==> config.mk <==
export PLATFORM = ihp-sg13g2
export DESIGN_NAME = hazard_unit
export DESIGN_NICKNAME = d
export VERILOG_FILES = /design/src/rtl/pipeline_pkg.sv /design/src/rtl/hazard_unit_sat_counter.sv /design/src/rtl/hazard_unit.sv
export SDC_FILE = /design/constraint.sdc
export NUM_CORES = 1
export LEC_CHECK = 0
export ABC_CLOCK_PERIOD_IN_PS = 2300
export BUFFER_PORTS_ARGS = -buffer_cell sg13g2_buf_2
export CELL_PAD_IN_SITES_DETAIL_PLACEMENT = 0
export CELL_PAD_IN_SITES_GLOBAL_PLACEMENT = 1
export CORE_ASPECT_RATIO = 0.6
export CORE_MARGIN = 30
export CORE_UTILIZATION = 47
export DETAILED_ROUTE_END_ITERATION = 6
export GPL_ROUTABILITY_DRIVEN = 1
export MAX_ROUTING_LAYER = Metal4
export PLACE_DENSITY_LB_ADDON = 0.1
export SYNTH_ARGS = -nofsm -noshare
export SYNTH_HDL_FRONTEND = slang
export SYNTH_SLANG_ARGS = --single-unit
==> constraint.sdc <==
create_clock -name clk -period 2.3 [get_ports clk]
set_input_delay 0.23 -clock clk [delete_from_list [all_inputs] [get_ports clk]]
set_output_delay 0.23 -clock clk [all_outputs]
set_load 0.01 [all_outputs]
==> src/rtl/pipeline_pkg.sv <==
// rtl/pipeline_pkg.sv - shared types and constants for the pipeline hazard logic
//
// Purpose: common definitions imported by hazard_unit and its helpers.
//   hz_state_t          vector-memory occupancy FSM states
//   REG_W_DEF           default register specifier width
//   VEC_MEM_CYCLES_DEF  default MEM-stage occupancy of one vector load/store
//   SCALAR_ZERO_REG     scalar register that is hardwired to zero
package pipeline_pkg;

  typedef enum logic {
    IDLE     = 1'b0,
    VEC_BUSY = 1'b1
  } hz_state_t;

  localparam int REG_W_DEF          = 5;
  localparam int VEC_MEM_CYCLES_DEF = 4;

  // Writes to scalar x0 are discarded, so a dependency on it is never real.
  localparam int SCALAR_ZERO_REG    = 0;

endpackage

==> src/rtl/hazard_unit_sat_counter.sv <==
// rtl/hazard_unit_sat_counter.sv - saturating event counter with synchronous clear
//
// Purpose: counts single-cycle events, sticking at all-ones.
// Ports:
//   clk    in   pipeline clock (falling-edge active, like the segment registers)
//   rst    in   asynchronous active-low reset
//   inc    in   count one event this cycle
//   clr    in   synchronous clear; wins over inc
//   count  out  current count
module sat_counter #(
  parameter int CNT_W = 32
) (
  input  logic             clk,
  input  logic             rst,
  input  logic             inc,
  input  logic             clr,
  output logic [CNT_W-1:0] count
);

  always_ff @(negedge clk or negedge rst) begin
    if (!rst) begin
      count <= '0;
    end else if (clr) begin
      // An event coincident with a clear is dropped.
      count <= '0;
    end else if (inc && (count != '1)) begin
      count <= count + CNT_W'(1);
    end
  end

endmodule

==> src/rtl/hazard_unit.sv <==
// rtl/hazard_unit.sv - stall/flush control for the IF/ID, ID/EX, EX/MEM, MEM/WB segments
//
// Purpose: inspects the control fields presented by the ID/EX and EX/MEM
// segments and drives their hold (stall) and bubble (flush) inputs for
// load-use hazards, multi-cycle vector memory ops and taken branches.
// Ports:
//   clk                          in   pipeline clock, state moves on the falling edge
//   rst                          in   asynchronous active-low reset
//   rs1_id, rs2_id               in   source specifiers of the ID instruction
//   use_rs1_id, use_rs2_id       in   ID instruction reads rs1 / rs2
//   src_vec_id                   in   ID sources are vector registers
//   RS3_ex                       in   destination specifier of the EX instruction
//   MemRead_ex                   in   EX instruction is a load
//   RegWriteS_ex, RegWriteV_ex   in   EX instruction writes a scalar / vector register
//   branch_taken_ex              in   branch resolved taken in EX
//   EnableRead_mem               in   vector load present in MEM
//   EnableWrite_mem              in   vector store present in MEM
//   perf_clr                     in   synchronous clear of both counters
//   stall_if, stall_id, stall_ex out  hold PC, IF/ID, ID/EX
//   flush_if_id, flush_id_ex,
//   flush_mem_wb                 out  bubble into the named segment
//   mem_busy                     out  vector op is holding MEM
//   stall_count, flush_count     out  saturating performance counters
module hazard_unit
  import pipeline_pkg::*;
#(
  parameter int VEC_MEM_CYCLES = VEC_MEM_CYCLES_DEF,
  parameter int REG_W          = REG_W_DEF,
  parameter int CNT_W          = 32
) (
  input  logic             clk,
  input  logic             rst,
  input  logic [REG_W-1:0] rs1_id,
  input  logic [REG_W-1:0] rs2_id,
  input  logic             use_rs1_id,
  input  logic             use_rs2_id,
  input  logic             src_vec_id,
  input  logic [REG_W-1:0] RS3_ex,
  input  logic             MemRead_ex,
  input  logic             RegWriteS_ex,
  input  logic             RegWriteV_ex,
  input  logic             branch_taken_ex,
  input  logic             EnableRead_mem,
  input  logic             EnableWrite_mem,
  input  logic             perf_clr,
  output logic             stall_if,
  output logic             stall_id,
  output logic             stall_ex,
  output logic             flush_if_id,
  output logic             flush_id_ex,
  output logic             flush_mem_wb,
  output logic             mem_busy,
  output logic [CNT_W-1:0] stall_count,
  output logic [CNT_W-1:0] flush_count
);

  if ((VEC_MEM_CYCLES < 2) || (VEC_MEM_CYCLES > 255)) begin : g_bad_vec_cycles
    $error("hazard_unit: VEC_MEM_CYCLES must be in 2..255");
  end

  // The start cycle is already a stall, and the final (cnt==0) cycle is
  // not, so the counter covers the N-2 cycles in between.
  localparam logic [7:0] CNT_INIT = 8'(VEC_MEM_CYCLES - 2);

  hz_state_t  state;
  logic [7:0] cnt;

  logic vec_start;
  logic vec_stall;
  logic rs1_hit;
  logic rs2_hit;
  logic class_ok;
  logic zero_dest;
  logic load_use;

  // ------------------------------------------------------------------
  // Vector memory occupancy
  // ------------------------------------------------------------------
  // vec_start only fires from IDLE, so an op still sitting in MEM while
  // VEC_BUSY cannot restart the window.
  assign vec_start = (state == IDLE) && (EnableRead_mem || EnableWrite_mem);
  assign vec_stall = vec_start || ((state == VEC_BUSY) && (cnt != 8'd0));

  always_ff @(negedge clk or negedge rst) begin
    if (!rst) begin
      state <= IDLE;
      cnt   <= 8'd0;
    end else begin
      case (state)
        IDLE: begin
          if (vec_start) begin
            state <= VEC_BUSY;
            cnt   <= CNT_INIT;
          end
        end
        VEC_BUSY: begin
          // At cnt==0 the held op leaves MEM on this edge.
          if (cnt != 8'd0) begin
            cnt <= cnt - 8'd1;
          end else begin
            state <= IDLE;
          end
        end
        default: begin
          state <= IDLE;
          cnt   <= 8'd0;
        end
      endcase
    end
  end

  // ------------------------------------------------------------------
  // Load-use detection
  // ------------------------------------------------------------------
  assign rs1_hit   = use_rs1_id && (rs1_id == RS3_ex);
  assign rs2_hit   = use_rs2_id && (rs2_id == RS3_ex);
  assign class_ok  = (RegWriteS_ex && !src_vec_id) || (RegWriteV_ex && src_vec_id);
  // Only the scalar file has a hardwired zero; vector register 0 is real.
  assign zero_dest = !src_vec_id && (RS3_ex == REG_W'(SCALAR_ZERO_REG));
  assign load_use  = MemRead_ex && (rs1_hit || rs2_hit) && class_ok && !zero_dest;

  // ------------------------------------------------------------------
  // Stall / flush priority
  // ------------------------------------------------------------------
  always_comb begin
    stall_if     = 1'b0;
    stall_id     = 1'b0;
    stall_ex     = 1'b0;
    flush_if_id  = 1'b0;
    flush_id_ex  = 1'b0;
    flush_mem_wb = 1'b0;
    mem_busy     = 1'b0;
    if (!rst) begin
      // Outputs stay quiet for the whole reset, whatever the inputs do.
    end else if (vec_stall) begin
      // EX is held, so a taken branch there is simply seen again on release.
      stall_if     = 1'b1;
      stall_id     = 1'b1;
      stall_ex     = 1'b1;
      flush_mem_wb = 1'b1;
      mem_busy     = 1'b1;
    end else if (branch_taken_ex) begin
      // ID holds a wrong-path instruction, so its load-use hazard is moot.
      flush_if_id = 1'b1;
      flush_id_ex = 1'b1;
    end else if (load_use) begin
      // One bubble puts the load in MEM; forwarding handles the rest.
      stall_if    = 1'b1;
      stall_id    = 1'b1;
      flush_id_ex = 1'b1;
    end
  end

  // ------------------------------------------------------------------
  // Performance counters
  // ------------------------------------------------------------------
  sat_counter #(.CNT_W(CNT_W)) u_stall_cnt (
    .clk   (clk),
    .rst   (rst),
    .inc   (stall_if),
    .clr   (perf_clr),
    .count (stall_count)
  );

  sat_counter #(.CNT_W(CNT_W)) u_flush_cnt (
    .clk   (clk),
    .rst   (rst),
    .inc   (flush_if_id),
    .clr   (perf_clr),
    .count (flush_count)
  );

endmodule

==> results of run 1 <==
==> power groups by stage <==
| stage | sequential (mW) | clock, mW | combinational (mW) |
|---|---|---|---|
| after floorplan | 1.86 | 0.137 | 0.262 |
| after global placement | 1.87 | 0.137 | 0.380 |
| after detailed placement | 1.86 | 0.137 | 0.389 |
| after CTS | 1.86 | 1.78 | 0.554 |
| after global routing | 1.86 | 1.90 | 0.654 |
| final | 1.86 | 1.78 | 0.613 |
==> kinds of logic (layout without fill, tap and decap cells) <==
family          Yosys count  after routing
simple gates            229            229
flops                    73             73
xor+xnor                 38             38
compound gates           71             71
mux                       9              9
buf+inv                  65            337
==> path summary, 6_finish.rpt <==
check	start	to	slack [ns]	cells after the start
setup / recovery	cnt[2]	stall_id	-0.45	8
hold / removal	cnt[7]	cnt[7]	0.29	2
setup reg to reg	u_stall_cnt.count[17]	u_stall_cnt.count[10]	0.45	7
hold reg to reg	cnt[7]	cnt[7]	0.29	2
max in group asynchronous	rst	u_stall_cnt.count[1]	0.08	6
min in group asynchronous	rst	cnt[0]	1.56	3
==> per-stage QoR <==
step | area, µm² | power (mW) | util, %
detailed placement | 8912 | 2.391 | 55.08
global placement | 8912 | 2.382 | 55.08
global route | 11080 | 4.414 | 68.47
CTS | 10910 | 4.196 | 67.45
floorplan | 7751 | 2.262 | -
finish | 11080 | 4.250 | 68.47
==> what timing repair did <==
item | in CTS | in global routing
cloned | 0 | 0
endpoints found under the setup margin | 43 | 41
pin swaps | 18 | 15
endpoints found under the hold margin | 0 | 0
gates resized for setup | 50 | 18
setup buffers | 45 | 8
==> area by class of cell <==
| type | instances | area share (%) |
|---|---|---|
| multi-input cells | 347 | 33.20 |
| flip-flops and latches | 73 | 32.30 |
| repair buffers | 210 | 22.27 |
| clock buffers | 17 | 6.764 |
| clock inverters | 80 | 3.931 |
| inverters | 30 | 1.539 |
==> cell usage in the layout, fill, tap and decap left out, types with 8 or more instances in the layout <==
cell and n:
and2_1 12, nor2_1 49, buf_2 96, mux2_1 9
nor3_1 15, nand4_1 33, nand3_1 49, buf_16 24
inv_1 108, dfrbpq_1 72, nor2b_1 13, a21oi_1 26
o21ai_1 14, buf_1 77, and4_1 8, a21o_1 23
xor2_1 33, nand2_1 17, buf_8 29
==> critical path, stage by stage (launching register included) <==
cell and delay [ns]:
dfrbpq_2 0.18, nor4_2 0.18, nand4_1 0.14, buf_2 0.12, nand3_1 0.06, o21ai_1 0.12
buf_8 0.12, buf_16 0.08, buf_16 0.07
==> registers in the layout, indices dropped and copies added, names as in the netlist <==
signal and cells:
cnt 8, state 1, u_flush_cnt.count 32, u_stall_cnt.count 32
==> per-layer routing <==
metal / wire length, µm / share of wire [%] / GRT usage, % / vias to the layer above
Metal5: 0 / 0 / - / -
Metal4: 482 / 2.3 / 0.03592 / 0
Metal3: 9759 / 47 / 13.36 / 107
Metal2: 10640 / 51 / 16.99 / 2084
Metal1: - / - / - / 2289
==> impl_metrics.toml, run 1 <==
[logic_synthesis]
synth_common_cells = "73 x dfrbpq_1, 49 x nand3_1, 49 x nor2_1"
syn_area_per_cell_um2 = 15.83
synth_cell_types = 31
synth_compound_area_share_pct = 9.737
synth_comb_area_leader = "simple AND/OR/NAND/NOR gates"
synthSimpleGateAreaFrac_pct = 27.98
synth_area_leaders = "dfrbpq_1 47%, xor2_1 6.2%, nand3_1 5.8%"
netlist_instances = 485
yosysMostFrequentCell = "dfrbpq_1"
synth_xor_area_share_pct = 7.185
netlist_area_um2 = 7677
yosysTopAreaCellShare_pct = 46.59
synth_nets = 512
synth_largest_area_cell = "dfrbpq_1"
synth-main-ff-cell = "dfrbpq_1"
synthMuxAreaShare_pct = 2.127
ys_warn_count = 1
synth.yosys.seq_area_share_pct = 46.59
synth-seq-cells = 73

[critical_path]
critPathRequiredTime_ns = 2.07
cp_max_fo = 4
cp-start-kind = "flip-flop"
arrival_ns = 2.52
critPathKind = "reg2out"
setup.worst_path.end_class = "output port"

[global_routing]
overflow = 0
grt_pass1_wl_mm = 31.16
grt_pass1_vias = 4499
grt_usage_pct = 10.39
antenna_found_initial = 0
grt_max_degree = 17

[placed_design]
place_congestion = 0.6466
pre_cts_ws_ns = -0.4490
dp.cells = 619
hpwl_mm = 15.11
portBuffers = 97

[floorplan]
die_w_um = 225.0
dieArea_um2 = 35770
taps = 0
ios = 98
die_y_um = 159.0
core_um2 = 16180
rows = 26
initial_utilization_pct = 47.44

[detailed_routing]
avgRoutedWirePerCell_um = 27.58
routed_via_density = 5.918
drt-initial-drc-count = 259
wirelength_mm = 20.88
vias = 4480
drtPass1Iterations = 4
post-route-drc-count = 0
drtAntennaViolNets = 0

[power_and_ir_drop]
vdd_drop_max_v = 0.005063
switchingPower_uw = 923.6
power_density_nw_per_um2 = 383.7
leakagePower_nw = 412.7
pwr-share-clk_pct = 41.9
switching_share_pct = 21.73
seqPwrFrac_pct = 43.7
p_int_mw = 3.326
combPwrFrac_pct = 14.4

[clocking]
cts.sinks = 73
clock_latency_ns = 0.31
ctsHtreeMaxLevel = 4
numCtsBuffers = 17
clk_path_buf_depth = 2
clk_pin_slew_worst_paths_ns = 0.02
cts-root-buf = "buf_8"
cts_tree = "built"
cts_hold_buf = 0

[timing]
setup_slack_ns = -0.4499
slew_violations = 0
fin_skew_ns = 0.01493
hold_slack_ns = 0.2857
tns_ns = -11.09
setup_viol = 37
rsz0062_at_grt = "yes"
fanout_violations = 1
max_slew_margin_pct = 83.51
hold_violations = 0
worstMarginPinSlew_ns = 0.4135

[layout]
ff_latch_area_um2 = 3578
finalNonFillerCells = 757
diodes = 0
nFillCells = 751
nets = 779
multiInputGateArea_um2 = 3678
area_delta_synth_final_pct = 44.32
drive_above_1_share_pct = 22.06

[outcome]
violations = "fanout limit, setup timing"
status = "complete, but fails checks"

[min_path]
min_path_type = "reg2reg"

[run]
cap_viol_max_count = 0
No activity file was read; power rests on OpenSTA's default activity.
==> run 2, diff against run 1 <==
--- a/config.mk
+++ b/config.mk
@@ -10,12 +10,13 @@
 export CELL_PAD_IN_SITES_DETAIL_PLACEMENT = 0
 export CELL_PAD_IN_SITES_GLOBAL_PLACEMENT = 1
 export CORE_ASPECT_RATIO = 0.6
-export CORE_MARGIN = 30
+export CORE_MARGIN = 17
 export CORE_UTILIZATION = 47
 export DETAILED_ROUTE_END_ITERATION = 6
 export GPL_ROUTABILITY_DRIVEN = 1
 export MAX_ROUTING_LAYER = Metal4
 export PLACE_DENSITY_LB_ADDON = 0.1
+export SETUP_SLACK_MARGIN = 0.4
 export SYNTH_ARGS = -nofsm -noshare
 export SYNTH_HDL_FRONTEND = slang
 export SYNTH_SLANG_ARGS = --single-unit
==> run 2 against run 1 <==
- the flow still finishes with violations (fanout limit, setup timing)
- global-route usage grew 4.9 points
- cell area grew 26%
- register-to-register slack lost 1.2 ns
- core utilization grew 21 points
- sequential power is essentially flat
- first-iteration DRC count grew 70%
- via count grew 16%
- clock skew grew 0.011 ns
- clock power grew 3%
- routed wire length grew 18%
- largest cell class is now non-clock buffers
- largest power group unchanged
==> impl_metrics.toml, run 2 (synthesized netlist as in run 1, its figures left out) <==
[layout]
nets = 894
design_area_um2 = 13950
drive_above_1_share_pct = 32.91
final_util_pct = 89.66
diodes = 0
final_common_cell = "buf_1"
area_delta_synth_final_pct = 81.71
reg.largest.list = "u_flush_cnt.count (32), u_stall_cnt.count (32), cnt (8)"
final_cell_mix = "149 x buf_1, 108 x inv_1, 91 x buf_8"

[detailed_routing]
wirelength_mm = 24.66
drtPass1Iterations = 4
post-route-drc-count = 0
drtAntennaViolNets = 0
vias = 5216
routed_via_density = 5.982
avgRoutedWirePerCell_um = 28.28
drt-initial-drc-count = 440

[global_routing]
grt_pass1_wl_mm = 33.92
overflow = 0
grt_max_degree = 17
grt_usage_pct = 15.28
antenna_found_initial = 0
grt_pass1_vias = 5023

[critical_path]
slowest_stage = "dfrbpq_2"
cp_max_fo = 3
cp_num_buf_inv = 30
critPathKind = "reg2reg"
slowest_delay_ns = 0.19
arrival_ns = 4.32
path_common_cell = "buf_1"
setup.worst_path.end_class = "flip-flop"
crit_family = "buffers and inverters"
cp-start-kind = "flip-flop"
critPathRequiredTime_ns = 3.62

[clocking]
clk_pin_slew_worst_paths_ns = 0.05
cts-root-buf = "buf_8"
clock_latency_ns = 0.33
clk_path_buf_depth = 2
cts.sinks = 73
ctsHtreeMaxLevel = 4
cts_tree = "built"
numCtsBuffers = 17

[floorplan]
dieArea_um2 = 26460
core_um2 = 15560
taps = 0
die_y_um = 133.0
initial_utilization_pct = 49.34
die_w_um = 199.0
rows = 25
ios = 98

[power_and_ir_drop]
vdd_drop_max_v = 0.006052
leakagePower_nw = 294.7
power_density_nw_per_um2 = 343.7

[timing]
setup_viol = 45
period_needed_ns = 3.001
worstMarginPinSlew_ns = 0.5220
period_share_pct = 130.5
fmax_mhz = 333.2
fin_skew_ns = 0.02564
fanout_violations = 1
rsz0062_at_grt = "yes"
hold_violations = 0
slew_violations = 0
max_slew_margin_pct = 79.18
setup_slack_ns = -0.7012
hold_slack_ns = 0.3190
tns_ns = -17.56

[placed_design]
placed_area_um2 = 8956
hpwl_mm = 13.10
portBuffers = 97
pre_cts_ws_ns = -0.3913
place_congestion = 0.6388

[outcome]
violations = "fanout limit, setup timing"
status = "complete, but fails checks"

[run]
cap_viol_max_count = 0

[min_path]
min_path_type = "reg2reg"
-- run 2: cell count changes in the layout (fill, tap and decap cells not counted), sizes merged --
cell,previous run,this run
buf,227,342
-- run 2: power breakdown --
group	switching [mW]	internal, mW
registers	0.0307	1.83
logic	0.402	0.683
clock network	0.694	1.15
-- run 2: metrics by stage --
stage	total power [mW]	std cells
after floorplan	2.269	485
after global placement	2.399	626
after detailed placement	2.413	626
after CTS	4.422	844
after global routing	4.963	872
final	4.794	872
-- run 2: timing repair --
item / in CTS / in global routing
pin swaps: 31 / 30
setup buffers: 122 / 28
hold buffers: 0 / 0
gates resized for setup: 215 / 83
setup endpoints to repair: 159 / 165
endpoints found under the hold margin: 0 / 0
cloned: 0 / 0
-- run 2: worst paths after layout --
kind                            startpoint                    end  slack, ns  depth (start not counted)
worst min-delay path                cnt[7]                 cnt[7]       0.32                          2
worst min register to register      cnt[7]                 cnt[7]       0.32                          2
min in group asynchronous              rst  u_flush_cnt.count[15]       1.31                          2
max in group asynchronous              rst  u_flush_cnt.count[29]       0.44                          5
worst max-delay path                cnt[1]                 cnt[6]      -0.70                         36
worst max register to register      cnt[1]                 cnt[6]      -0.70                         36
-- run 2: cell type report --
cell class	instances	area, µm²
clock inverters	80	435.5
repair buffers	325	5167
fillers	400	1609
inverters	30	170.6
flip-flops and latches	73	3696
clock buffers	17	749.3
multi-input cells	347	3730
-- run 2: worst register-to-register path, delay by kind of cell (launching register included) --
family	cells	stage delay [ns]
buffers and inverters	30	2.13
flip-flops	1	0.19
AO/OA/AOI/OAI	2	0.21
AND/OR/NAND/NOR	4	0.35
-- run 2: per-layer routing --
| layer | share of wire (%) | GRT usage, % | up-vias | wire length [µm] |
|---|---|---|---|---|
| Metal2 | 49 | 25.67 | 2428 | 12100 |
| Metal3 | 45 | 18.79 | 272 | 11050 |
| Metal1 | - | - | 2516 | - |
| Metal4 | 6.1 | 0.3713 | 0 | 1502 |
| Metal5 | 0 | - | - | 0 |
